$ cat config.mk
export PLATFORM = asap7
export DESIGN_NAME = alu_ve_seq
export DESIGN_NICKNAME = d
export VERILOG_FILES = /design/src/rtl/alu_ve_seq.sv
export SDC_FILE = /design/constraint.sdc
export NUM_CORES = 1
export LEC_CHECK = 0
export ABC_AREA = 1
export BUFFER_PORTS_ARGS = -buffer_cell BUFx4_ASAP7_75t_R
export CORE_MARGIN = 1.5
export CORE_UTILIZATION = 26
export CORNER = BC
export DETAILED_ROUTE_END_ITERATION = 12
export GPL_TIMING_DRIVEN = 0
export SKIP_CTS_REPAIR_TIMING = 1
export SYNTH_ARGS = -nofsm -noshare
export SYNTH_HDL_FRONTEND = slang
export SYNTH_SLANG_ARGS = --single-unit
$ cat constraint.sdc
# times in ps, capacitances in fF
create_clock -name clk -period 1540 [get_ports clk]
set_input_delay 0 -clock clk [delete_from_list [all_inputs] [get_ports clk]]
set_output_delay 0 -clock clk [all_outputs]
set_load 1 [all_outputs]
$ cat src/rtl/alu_ve_seq.sv
// Two-port round-robin sequencer for the 24-lane vector-scalar ALU: three 8-lane beats per op.
// Optional macro ALU_VE_DIV_EN enables the lane divider (funct 110); otherwise 110 is unsupported.
module alu_ve_seq #(
    parameter int LANES_PER_BEAT = 8
) (
    input  logic         clk,
    input  logic         rst,
    input  logic         req0_valid,
    output logic         req0_ready,
    input  logic [191:0] req0_op1,
    input  logic [20:0]  req0_op2,
    input  logic [2:0]   req0_funct,
    input  logic         req1_valid,
    output logic         req1_ready,
    input  logic [191:0] req1_op1,
    input  logic [20:0]  req1_op2,
    input  logic [2:0]   req1_funct,
    output logic         res_valid,
    input  logic         res_ready,
    output logic [191:0] res_data,
    output logic         res_id,
    output logic         res_err,
    output logic         busy
);
    localparam int BW = LANES_PER_BEAT * 8;
    localparam logic [2:0] F_MUL = 3'b100;
    localparam logic [2:0] F_DIV = 3'b110;

    typedef enum logic [2:0] {IDLE, BEAT0, BEAT1, BEAT2, DONE} state_t;

    state_t         state, state_nxt;
    logic           ptr;
    logic           win;
    logic           accept;
    logic [191:0]   op1_q;
    logic [20:0]    op2_q;
    logic [2:0]     funct_q;
    logic           id_q;
    logic [BW-1:0]  beat_in;
    logic [BW-1:0]  beat_res;
    logic [LANES_PER_BEAT-1:0] lane_err;
    logic           beat_err;

    // Returns {error, lane result}.
    function automatic logic [8:0] lane_calc(input logic [7:0] a, input logic [20:0] b,
                                             input logic [2:0] f);
        logic [8:0] r;
        r = {1'b1, 8'h00};
        if (f == F_MUL) begin
            r = {1'b0, 8'(a * b)};
        end
`ifdef ALU_VE_DIV_EN
        else if (f == F_DIV) begin
            r = (b == '0) ? {1'b1, 8'hFF} : {1'b0, 8'({13'd0, a} / b)};
        end
`endif
        return r;
    endfunction

    // Sole requester wins outright; a tie goes to the pointer.
    always_comb begin
        win = ptr;
        if (req0_valid && !req1_valid) win = 1'b0;
        else if (req1_valid && !req0_valid) win = 1'b1;
    end

    assign accept     = (state == IDLE) && !rst && (req0_valid || req1_valid);
    assign req0_ready = accept && !win;
    assign req1_ready = accept && win;

    always_comb begin
        beat_in = '0;
        case (state)
            BEAT0:   beat_in = op1_q[BW-1:0];
            BEAT1:   beat_in = op1_q[2*BW-1:BW];
            BEAT2:   beat_in = op1_q[3*BW-1:2*BW];
            default: beat_in = '0;
        endcase
    end

    for (genvar g = 0; g < LANES_PER_BEAT; g++) begin : g_lane
        logic [8:0] lane_out;
        assign lane_out            = lane_calc(beat_in[8*g +: 8], op2_q, funct_q);
        assign beat_res[8*g +: 8]  = lane_out[7:0];
        assign lane_err[g]         = lane_out[8];
    end
    assign beat_err = |lane_err;

    always_ff @(posedge clk or posedge rst) begin
        if (rst) state <= IDLE;
        else     state <= state_nxt;
    end

    always_comb begin
        state_nxt = state;
        case (state)
            IDLE:    if (accept) state_nxt = BEAT0;
            BEAT0:   state_nxt = BEAT1;
            BEAT1:   state_nxt = BEAT2;
            BEAT2:   state_nxt = DONE;
            DONE:    if (res_ready) state_nxt = IDLE;
            default: state_nxt = IDLE;
        endcase
    end

    always_ff @(posedge clk or posedge rst) begin
        if (rst) begin
            ptr      <= 1'b0;
            op1_q    <= '0;
            op2_q    <= '0;
            funct_q  <= '0;
            id_q     <= 1'b0;
            res_data <= '0;
            res_err  <= 1'b0;
        end else begin
            if (accept) begin
                op1_q   <= win ? req1_op1 : req0_op1;
                op2_q   <= win ? req1_op2 : req0_op2;
                funct_q <= win ? req1_funct : req0_funct;
                id_q    <= win;
                ptr     <= ~win;
                res_err <= 1'b0;
            end
            case (state)
                BEAT0:   res_data[BW-1:0]      <= beat_res;
                BEAT1:   res_data[2*BW-1:BW]   <= beat_res;
                BEAT2:   res_data[3*BW-1:2*BW] <= beat_res;
                default: ;
            endcase
            if (state == BEAT0 || state == BEAT1 || state == BEAT2)
                res_err <= res_err | beat_err;
        end
    end

    assign res_valid = (state == DONE);
    assign res_id    = id_q;
    assign busy      = (state != IDLE);

endmodule

==> results of run 1 <==
## where the power goes
group	leakage, uW	switching, uW	internal (uW)
Combinational	0.261	1330	1140
Clock	0.00926	152	162
Sequential	0.0440	138	591
Total	0.315	1620	1900
## worst register-to-register path, stage by stage (launching register included)
cell	delay, ps
DFFASRHQNx1	63
INVx1	43
BUFx2	45
BUFx2	41
BUFx2	33
AND2x2	25
FAx1	14
INVx1	14
FAx1	51
FAx1	45
INVx1	15
FAx1	60
AO22x1	32
OAI22x1	11
XOR2x2	29
XOR2x2	25
XOR2x2	24
XOR2x2	26
INVx1	8
AOI21x1	9
NAND2x1	21
AOI21x1	18
## cells in the mapped netlist, types with 2 or more instances
master	number
NOR2x1	534
DFFASRHQNx1	401
INVx1	401
AO21x1	214
AO221x1	206
NAND2x1	169
BUFx2	157
XOR2x2	140
AND2x2	115
AOI21x1	101
FAx1	96
OAI21x1	92
AND3x1	64
XNOR2x2	40
NAND3x1	30
OA21x2	29
OAI22x1	23
OR4x1	18
AOI22x1	14
OR2x2	14
OA22x2	12
NAND2x2	8
BUFx3	6
BUFx6f	6
NOR2x2	6
NOR3x1	6
AO22x1	4
INVx2	4
AO21x2	3
BUFx5	3
MAJx2	3
NAND3x2	3
XOR2x1	3
AND3x4	2
OR3x1	2
XNOR2x1	2
## layout make-up
type	instances	area (um^2)
fillers	7242	974
multi-input cells	1956	222
flip-flops and latches	401	152
repair buffers	1489	128
inverters	406	17.9
tie cells	401	17.5
plain buffers	175	13.7
well taps	363	10.6
clock buffers	30	8.53
clock inverters	9	1.14
## cells by family after synthesis
group / after synthesis
XOR/XNOR: 185
other: 1
adder cells (fa/ha/maj): 99
buffers and inverters: 581
AND/OR/NAND/NOR: 973
AO/OA/AOI/OAI: 699
flip-flops: 401
## routing by layer
metal | vias up | wire length, um | share of wire (%)
M7 | - | 0 | 0
M6 | 0 | 9 | 0.058
M5 | 6 | 660 | 4.3
M4 | 458 | 1800 | 12
M3 | 2617 | 7410 | 48
M2 | 20100 | 5650 | 36
M1 | 12800 | - | -
## flip-flops by register name, indices dropped and copies added (netlist names)
| signal | count |
|---|---|
| funct_q | 3 |
| op1_q | 192 |
| op2_q | 8 |
| ptr | 1 |
| res_data | 192 |
| res_err | 1 |
| res_id | 1 |
| state | 3 |
## worst min path at each step
stage	start	end
6_report	req1_op1[97]	op1_q[97]
5_1_grt	req1_op1[136]	op1_q[136]
4_1_cts	req0_op1[31]	op1_q[31]
3_5_place_dp	req0_op1[81]	op1_q[81]
3_3_place_gp	req0_op1[110]	op1_q[110]
2_1_floorplan	req0_op1[188]	op1_q[188]
## per-stage QoR
| step | utilization, % | hold WS (ps) | TNS [ps] | instances | total power [uW] |
|---|---|---|---|---|---|
| final | 37.0 | -50.8 | 0 | 5230 | 3520 |
| after global routing | 37.0 | -53.8 | 0 | 5230 | 3640 |
| after CTS | 32.9 | -79.9 | 0 | 4357 | 3270 |
| after detailed placement | 32.2 | 21.9 | 0 | 4318 | 2960 |
| after global placement | 32.1 | 21.8 | -29941 | 4310 | 2960 |
| after floorplan | - | 4.64 | 0 | 3339 | 2490 |
==> run summary, run 1 <==
Avg WL per Cell: 2.97 um
Pin count of the biggest net entering global routing: 55
Total track usage: 9.41%
Synth Register Bits: 401
DP Wirelength: 12.4 mm
First-pass GRT wire length: 19.9 mm
Crit path buffers/inverters: 7
Slew @ Worst Pin: 177 ps
Row cnt: 145
CP top delay family: buffers and inverters
Final ANT Viol Nets: 0
RR Startpoint: op2_q[2]
CP startpoint: op2_q[2]
Tcrit/Tclk final: 44.2%
Pwr/cell area: 6150 nW/um^2
IO Count: 635
Adder-Cell Fraction of Synth Area: 4.93%
Worst path max stage delay: 63 ps
Via-to-Cell Ratio: 6.88
Layout Skew: 20.5 ps
Drt first-iter violations: 948
CP max-delay cell: DFFASRHQNx1
Cell area after synthesis: 406 um^2
Grt M2 use: 21.2%
Largest family of logic cells by synthesized area: simple AND/OR/NAND/NOR gates
Type of destination of the critical path: flip-flop
Share of cells above drive strength 1: 42.9%
TritonCTS buffer count: 24
Nets@finish: 5,387
Req. time, crit path: 1599 ps
DR vias: 36,000
Lkg Pwr: 0.315 uW
Clk slew on worst S/H paths: 20 ps
Hold Crit Class: in2reg
Area leader, netlist: DFFASRHQNx1
Synth Instances: 2,939
Top cells by area, synth: DFFASRHQNx1 37%, NOR2x1 12%, AO221x1 7.4%
Critical path class: reg2reg
Reg2Reg Capture Point: res_data[95]
Xor/xnor share of the synthesized area: 7.33%
Crit path depth: 21
Root Buffer: BUFx8
Ys async rst share: 100%
H-tree Lvls: 1
M3 GRT Util: 18.6%
Layout area overhead: 40.9%
Final Critical Period: 681 ps
Yosys top cell area share: 37.5%
Ant diodes: 0
FF-to-FF setup slack: 859 ps
# setup viols final: 0
Fmax achieved: 1470 MHz
Total gr overflow: 0
Residual DRC: 0
Die X: 42.5 um
Violated checks: hold timing
Ordered cell list for the critical path: INVx1, BUFx2, BUFx2, BUFx2, AND2x2, FAx1, INVx1, FAx1, FAx1, INVx1, FAx1, AO22x1, OAI22x1, XOR2x2, XOR2x2, XOR2x2, XOR2x2, INVx1, AOI21x1, NAND2x1, AOI21x1
Crit start category: flip-flop
Crit-path max FO: 10
Placer Congestion: 0.606
Pre-antenna DRT Iters: 5
Post-place instance area: 498 um^2
Slew Viols, Final: 0
Clock buffer depth: 3
CP arrival: 741 ps
Crit path to: res_data[95]
Commonest non-fill, non-tap cell in the layout: BUFx2
Synth Warn #: 1
Synth unique cells: 44
Unrepaired setup endpoints after global routing: no
M4 Usage GRT: 3.96%
Full die area: 1810 um^2
Fin Hold WS: -50.8 ps
Simple-gate share of the synthesized area: 22.1%
Vias in the first global route: 27,500
Core area: 1550 um^2
Die Height: 42.5 um
Final Cell Area: 572 um^2
Peak supply drop: 1.94 mV
DP Worst Slack: 873 ps
Slew HR: 44.6%
# port buffers: 608
Worst Reg-to-Reg Cells: 21
Final hold viol count: 204
Max-Cap Viols: 0
Initial Util: 26.2%
Status: finished, violations left
Most common flop cell mapped by yosys: DFFASRHQNx1
Final worst slack: 859 ps
Drt total wl: 15.5 mm
TritonCTS clock tree: built
Hold path depth: 3
Syn_area_per_cell: 0.138 um^2
Clk Latency, worst-skew pair: 89 ps
GR peak layer: M2
Clock sinks: 401
Post-synthesis compound-gate area fraction: 20.3%
Most frequent cells in the layout: 1,031 x BUFx2, 609 x BUFx4, 534 x NOR2x1, 401 x DFFASRHQNx1, 401 x TIEHIx1
Post-synthesis sequential area ratio: 37.5%
(Power assumes the default switching activity.)
==> inputs of run 2 (changes only) <==
==> constraint.sdc (replaced) <==
# times in ps, capacitances in fF
create_clock -name clk -period 630 [get_ports clk]
set_input_delay 0 -clock clk [delete_from_list [all_inputs] [get_ports clk]]
set_output_delay 0 -clock clk [all_outputs]
set_load 1 [all_outputs]
==> run 2 against run 1 <==
The flow finishes with violations (hold timing, slew limit). Fmax grew 11%. Critical path depth up 3. Clock power grew to 2.6 times the previous value. Worst setup slack got worse by 840 ps.
==> run summary, run 2 (synthesis gave the netlist of run 1 again) <==
Design Power: 8680 uW
Sequential share of power: 20.6%
Root Buffer: BUFx8
Top flop regs: op1_q (192), res_data (192), op2_q (8)
Nets@finish: 5,413
Pre-antenna DRT Iters: 6
Die Height: 42.5 um
Fin cells: 5,261
Final hold viol count: 194
Final Critical Period: 614 ps
Full die area: 1810 um^2
IO Count: 635
Crit start category: flip-flop
Clock buffer depth: 3
Row cnt: 145
Gate power share: 70.1%
Hold Crit Class: in2reg
Post-place instance area: 497 um^2
CP arrival: 673 ps
Lkg Pwr: 0.318 uW
Placed Cells: 4,313
Status: finished, violations left
Residual DRC: 0
Sw frac: 45.8%
Unrepaired setup endpoints after global routing: no
# port buffers: 608
TritonCTS buffer count: 24
NetSw: 3980 uW
Final worst slack: 16.3 ps
Vias in the first global route: 27,900
Avg WL per Cell: 2.95 um
Critical path class: reg2reg
Clock sinks: 401
Final ANT Viol Nets: 0
Fin Hold WS: -51.6 ps
TritonCTS clock tree: built
Slew @ Worst Pin: 336 ps
Die X: 42.5 um
Core area: 1550 um^2
Drt total wl: 15.5 mm
Peak supply drop: 4.20 mV
Pwr/cell area: 15,100 nW/um^2
Most frequent cells in the layout: 1,029 x BUFx2, 609 x BUFx4, 533 x NOR2x1, 401 x DFFASRHQNx1, 401 x TIEHIx1
Total track usage: 9.45%
Share of cells above drive strength 1: 43.3%
First-pass GRT wire length: 20.0 mm
Ant diodes: 0
Pin count of the biggest net entering global routing: 119
Final Cell Area: 575 um^2
Commonest non-fill, non-tap cell in the layout: BUFx2
Clk slew on worst S/H paths: 26 ps
# setup viols final: 0
Crit-path max FO: 10
Layout area overhead: 41.7%
Initial Util: 26.2%
Hold path depth: 3
DP Worst Slack: -30.2 ps
Drt first-iter violations: 983
Internal power: 4700 uW
DP Wirelength: 12.3 mm
Via-to-Cell Ratio: 6.92
Clock power share: 9.3%
Setup TNS: 0 ps
Tcrit/Tclk final: 97.4%
Worst Reg-to-Reg Cells: 24
Placer Congestion: 0.606
Clk Latency, worst-skew pair: 84 ps
Type of destination of the critical path: flip-flop
Slew Viols, Final: 28
Total gr overflow: 0
Req. time, crit path: 689 ps
Slew HR: -4.97%
Max-Cap Viols: 0
Violated checks: hold timing, slew limit
Fmax achieved: 1630 MHz
H-tree Lvls: 1
DR vias: 36,400
Layout Skew: 14.1 ps
Fillers: 7,264
## run 2: path summary, 6_finish.rpt
check | to | slack, ps | startpoint
min in group asynchronous | res_data[134] | 1 | rst
max in group asynchronous | op2_q[1] | 346 | rst
setup / recovery | res_data[79] | 16 | state[0]
hold / removal | op1_q[188] | -52 | req1_op1[188]
setup reg to reg | res_data[79] | 16 | state[0]
hold reg to reg | res_data[163] | 48 | res_data[163]
## run 2: stage by stage
stage                     hold WS [ps]  util [%]
after floorplan                   4.64         -
after global placement            21.8      32.1
after detailed placement          22.0      32.2
after CTS                        -76.0      32.9
after global routing             -54.3      37.2
final                            -51.6      37.2
## run 2: critical path: stages (launching register included)
cell	delay, ps
DFFASRHQNx1	58
BUFx3	20
INVx2	8
NAND3x1	11
BUFx3	28
BUFx6f	23
NOR2x1	10
OR3x2	37
AND2x2	25
FAx1	15
INVx1	14
FAx1	51
FAx1	57
FAx1	42
BUFx3	20
NOR2x1	7
INVx1	8
OA21x2	13
AO22x1	23
XOR2x2	27
XOR2x2	23
OR2x2	19
NAND3x1	10
NAND2x1	19
AOI21x1	13
## run 2: cell type report
cell class	count	area, um^2	share of cell area, %
multi-input cells	1956	222	38.6
clock buffers	33	9.11	1.59
clock inverters	11	1.74	0.302
tie cells	401	17.5	3.05
well taps	363	10.6	1.84
flip-flops and latches	401	152	26.5
repair buffers	1518	130	22.6
plain buffers	172	13.7	2.38
inverters	406	18.0	3.14
## run 2: routing by layer
layer / GRT usage [%] / part of all wire (%) / wire length [um]
M4: 3.90 / 11 / 1770
M2: 21.3 / 36 / 5600
M5: 2.40 / 4.0 / 615
M7: 0 / 0 / 0
M3: 18.6 / 49 / 7530
M6: 0 / 0 / 0
## run 2: power groups by stage
stage,sequential (uW),clock [uW],combinational [uW]
floorplan,1710,0,4350
global placement,1820,0,5390
detailed placement,1810,0,5430
CTS,1790,815,5440
global route,1800,844,6330
finish,1780,808,6090
==> inputs of run 3 (changes only) <==
--- a/config.mk
+++ b/config.mk
@@ -12,6 +12,7 @@
 export CORNER = BC
 export DETAILED_ROUTE_END_ITERATION = 12
 export GPL_TIMING_DRIVEN = 0
+export HOLD_SLACK_MARGIN = 12.0
 export SKIP_CTS_REPAIR_TIMING = 1
 export SYNTH_ARGS = -nofsm -noshare
 export SYNTH_HDL_FRONTEND = slang
==> constraint.sdc (replaced) <==
# times in ps, capacitances in fF
create_clock -name clk -period 619 [get_ports clk]
set_input_delay 0 -clock clk [delete_from_list [all_inputs] [get_ports clk]]
set_output_delay 0 -clock clk [all_outputs]
set_load 1 [all_outputs]
==> run 3 against run 2 <==
The flow still finishes with violations (hold timing, slew limit). Wire length about the same. Sequential power increased by 2%. Critical path type unchanged. Cell area is 0.29% higher. Largest power group unchanged. Critical endpoint unchanged. Via count shrank 0.26%. Hold slack lost 4.3 ps. Cell count increased by 0.30%.
==> run summary, run 3 (synthesis gave the netlist of run 1 again) <==
Via-to-Cell Ratio: 6.88
Drt first-iter violations: 906
TritonCTS clock tree: built
Pre-antenna DRT Iters: 6
DR vias: 36,300
Fin Hold WS: -56.0 ps
Row cnt: 145
Final Critical Period: 604 ps
Total gr overflow: 0
Slew HR: -21.2%
Min-delay src: req1_op1[23]
Initial Util: 26.2%
Most frequent cells in the layout: 1,026 x BUFx2, 609 x BUFx4, 533 x NOR2x1, 401 x DFFASRHQNx1, 401 x TIEHIx1
Core area: 1550 um^2
TritonCTS buffer count: 24
# port buffers: 608
RR Startpoint: state[0]
Die Height: 42.5 um
Type of destination of the critical path: flip-flop
Pin count of the biggest net entering global routing: 119
Final ANT Viol Nets: 0
Total track usage: 9.45%
Max-Cap Viols: 0
IO Count: 635
Residual DRC: 0
CP arrival: 663 ps
Critical path class: reg2reg
Final hold viol count: 203
Fillers: 7,245
Vias in the first global route: 27,900
Share of cells above drive strength 1: 43.5%
Lkg Pwr: 0.319 uW
Hold Crit Class: in2reg
Hold path depth: 2
Avg WL per Cell: 2.94 um
Worst Reg-to-Reg Cells: 24
CP max-delay cell: DFFASRHQNx1
Tcrit/Tclk final: 97.6%
Root Buffer: BUFx8
CP startpoint: state[0]
Violated checks: hold timing, slew limit
H-tree Lvls: 1
Fin cells: 5,277
Peak supply drop: 4.34 mV
Layout area overhead: 42.1%
Ordered cell list for the critical path: BUFx3, INVx2, NAND3x1, BUFx6f, BUFx6f, NOR2x1, OR3x2, AND2x2, FAx1, INVx1, FAx1, FAx1, FAx1, BUFx3, NOR2x1, INVx1, OA21x2, AO22x1, XOR2x2, XOR2x2, OR2x2, NAND3x1, NAND2x1, AOI21x1
DP Wirelength: 12.3 mm
Crit-path max FO: 10
Layout Skew: 13.3 ps
Slew @ Worst Pin: 388 ps
Top cell by count, worst path: FAx1
Core Util, Final: 37.3%
# setup viols final: 0
Worst path max stage delay: 58 ps
Ant diodes: 0
Clock buffer depth: 3
Nets@finish: 5,429
Die X: 42.5 um
Commonest non-fill, non-tap cell in the layout: BUFx2
Design Power: 8770 uW
Drt total wl: 15.5 mm
Req. time, crit path: 678 ps
Full die area: 1810 um^2
Placer Congestion: 0.606
Clk Latency, worst-skew pair: 83 ps
Top flop regs: op1_q (192), res_data (192), op2_q (8)
Status: finished, violations left
First-pass GRT wire length: 20.0 mm
Clk slew on worst S/H paths: 16 ps
Pwr/cell area: 15,200 nW/um^2
Slew Viols, Final: 50
Crit start category: flip-flop
Fmax achieved: 1660 MHz
Placed Cells: 4,313
Clock sinks: 401
==> run 3: worst max-delay path: cells and delay by family (launching register included) <==
family,cells,cell delay [ps]
and+or+nand+nor,8,137
buffers and inverters,7,111
DFF,1,58
xor gates and xnor gates,2,50
adders and majority gates,4,163
AOI/OAI and AO/OA,3,48
==> run 3: path summary, 6_finish.rpt <==
kind / endpoint / slack (ps)
worst max-delay path: res_data[79] / 15
worst min-delay path: op1_q[23] / -56
worst max register to register: res_data[79] / 15
worst min register to register: res_data[163] / 48
max in group asynchronous: op2_q[1] / 409
min in group asynchronous: res_data[86] / 22
==> run 3: cell type report <==
cell class | instances | area (um^2) | share of cell area, %
Clock buffer | 33 | 9.11 | 1.58
Inverter | 406 | 18.0 | 3.13
Clock inverter | 11 | 1.74 | 0.301
Buffer | 171 | 13.7 | 2.38
Sequential cell | 401 | 152 | 26.4
Tie cell | 401 | 17.5 | 3.04
Multi-Input combinational cell | 1956 | 222 | 38.5
Timing Repair Buffer | 1535 | 132 | 22.8
Tap cell | 363 | 10.6 | 1.84
==> run 3: metal layers <==
layer  global-route usage [%]  wire [um]  vias to the layer above
M7                          0          0                        -
M6                          0          3                        0
M5                       2.40        620                        8
M4                       3.90       1800                      429
M3                       18.6       7510                     2840
M2                       21.3       5590                    20100
M1                          -          -                    12900
==> run 3: through the flow <==
step / TNS [ps] / area [um^2] / setup slack, ps
final: 0 / 576 / 14.9
after detailed placement: -489 / 497 / -41.2
after CTS: -663 / 508 / -50.2
after global routing: -3.59 / 576 / -0.866
after global placement: -57743 / 496 / -292
after floorplan: 0 / 423 / 55.0
==> run 3: report_power, final <==
part           internal, uW  leakage (uW)  switching, uW
Sequential             1470        0.0440            348
Combinational          2830         0.266           3290
Clock                   431       0.00996            388
Total                  4740         0.319           4030
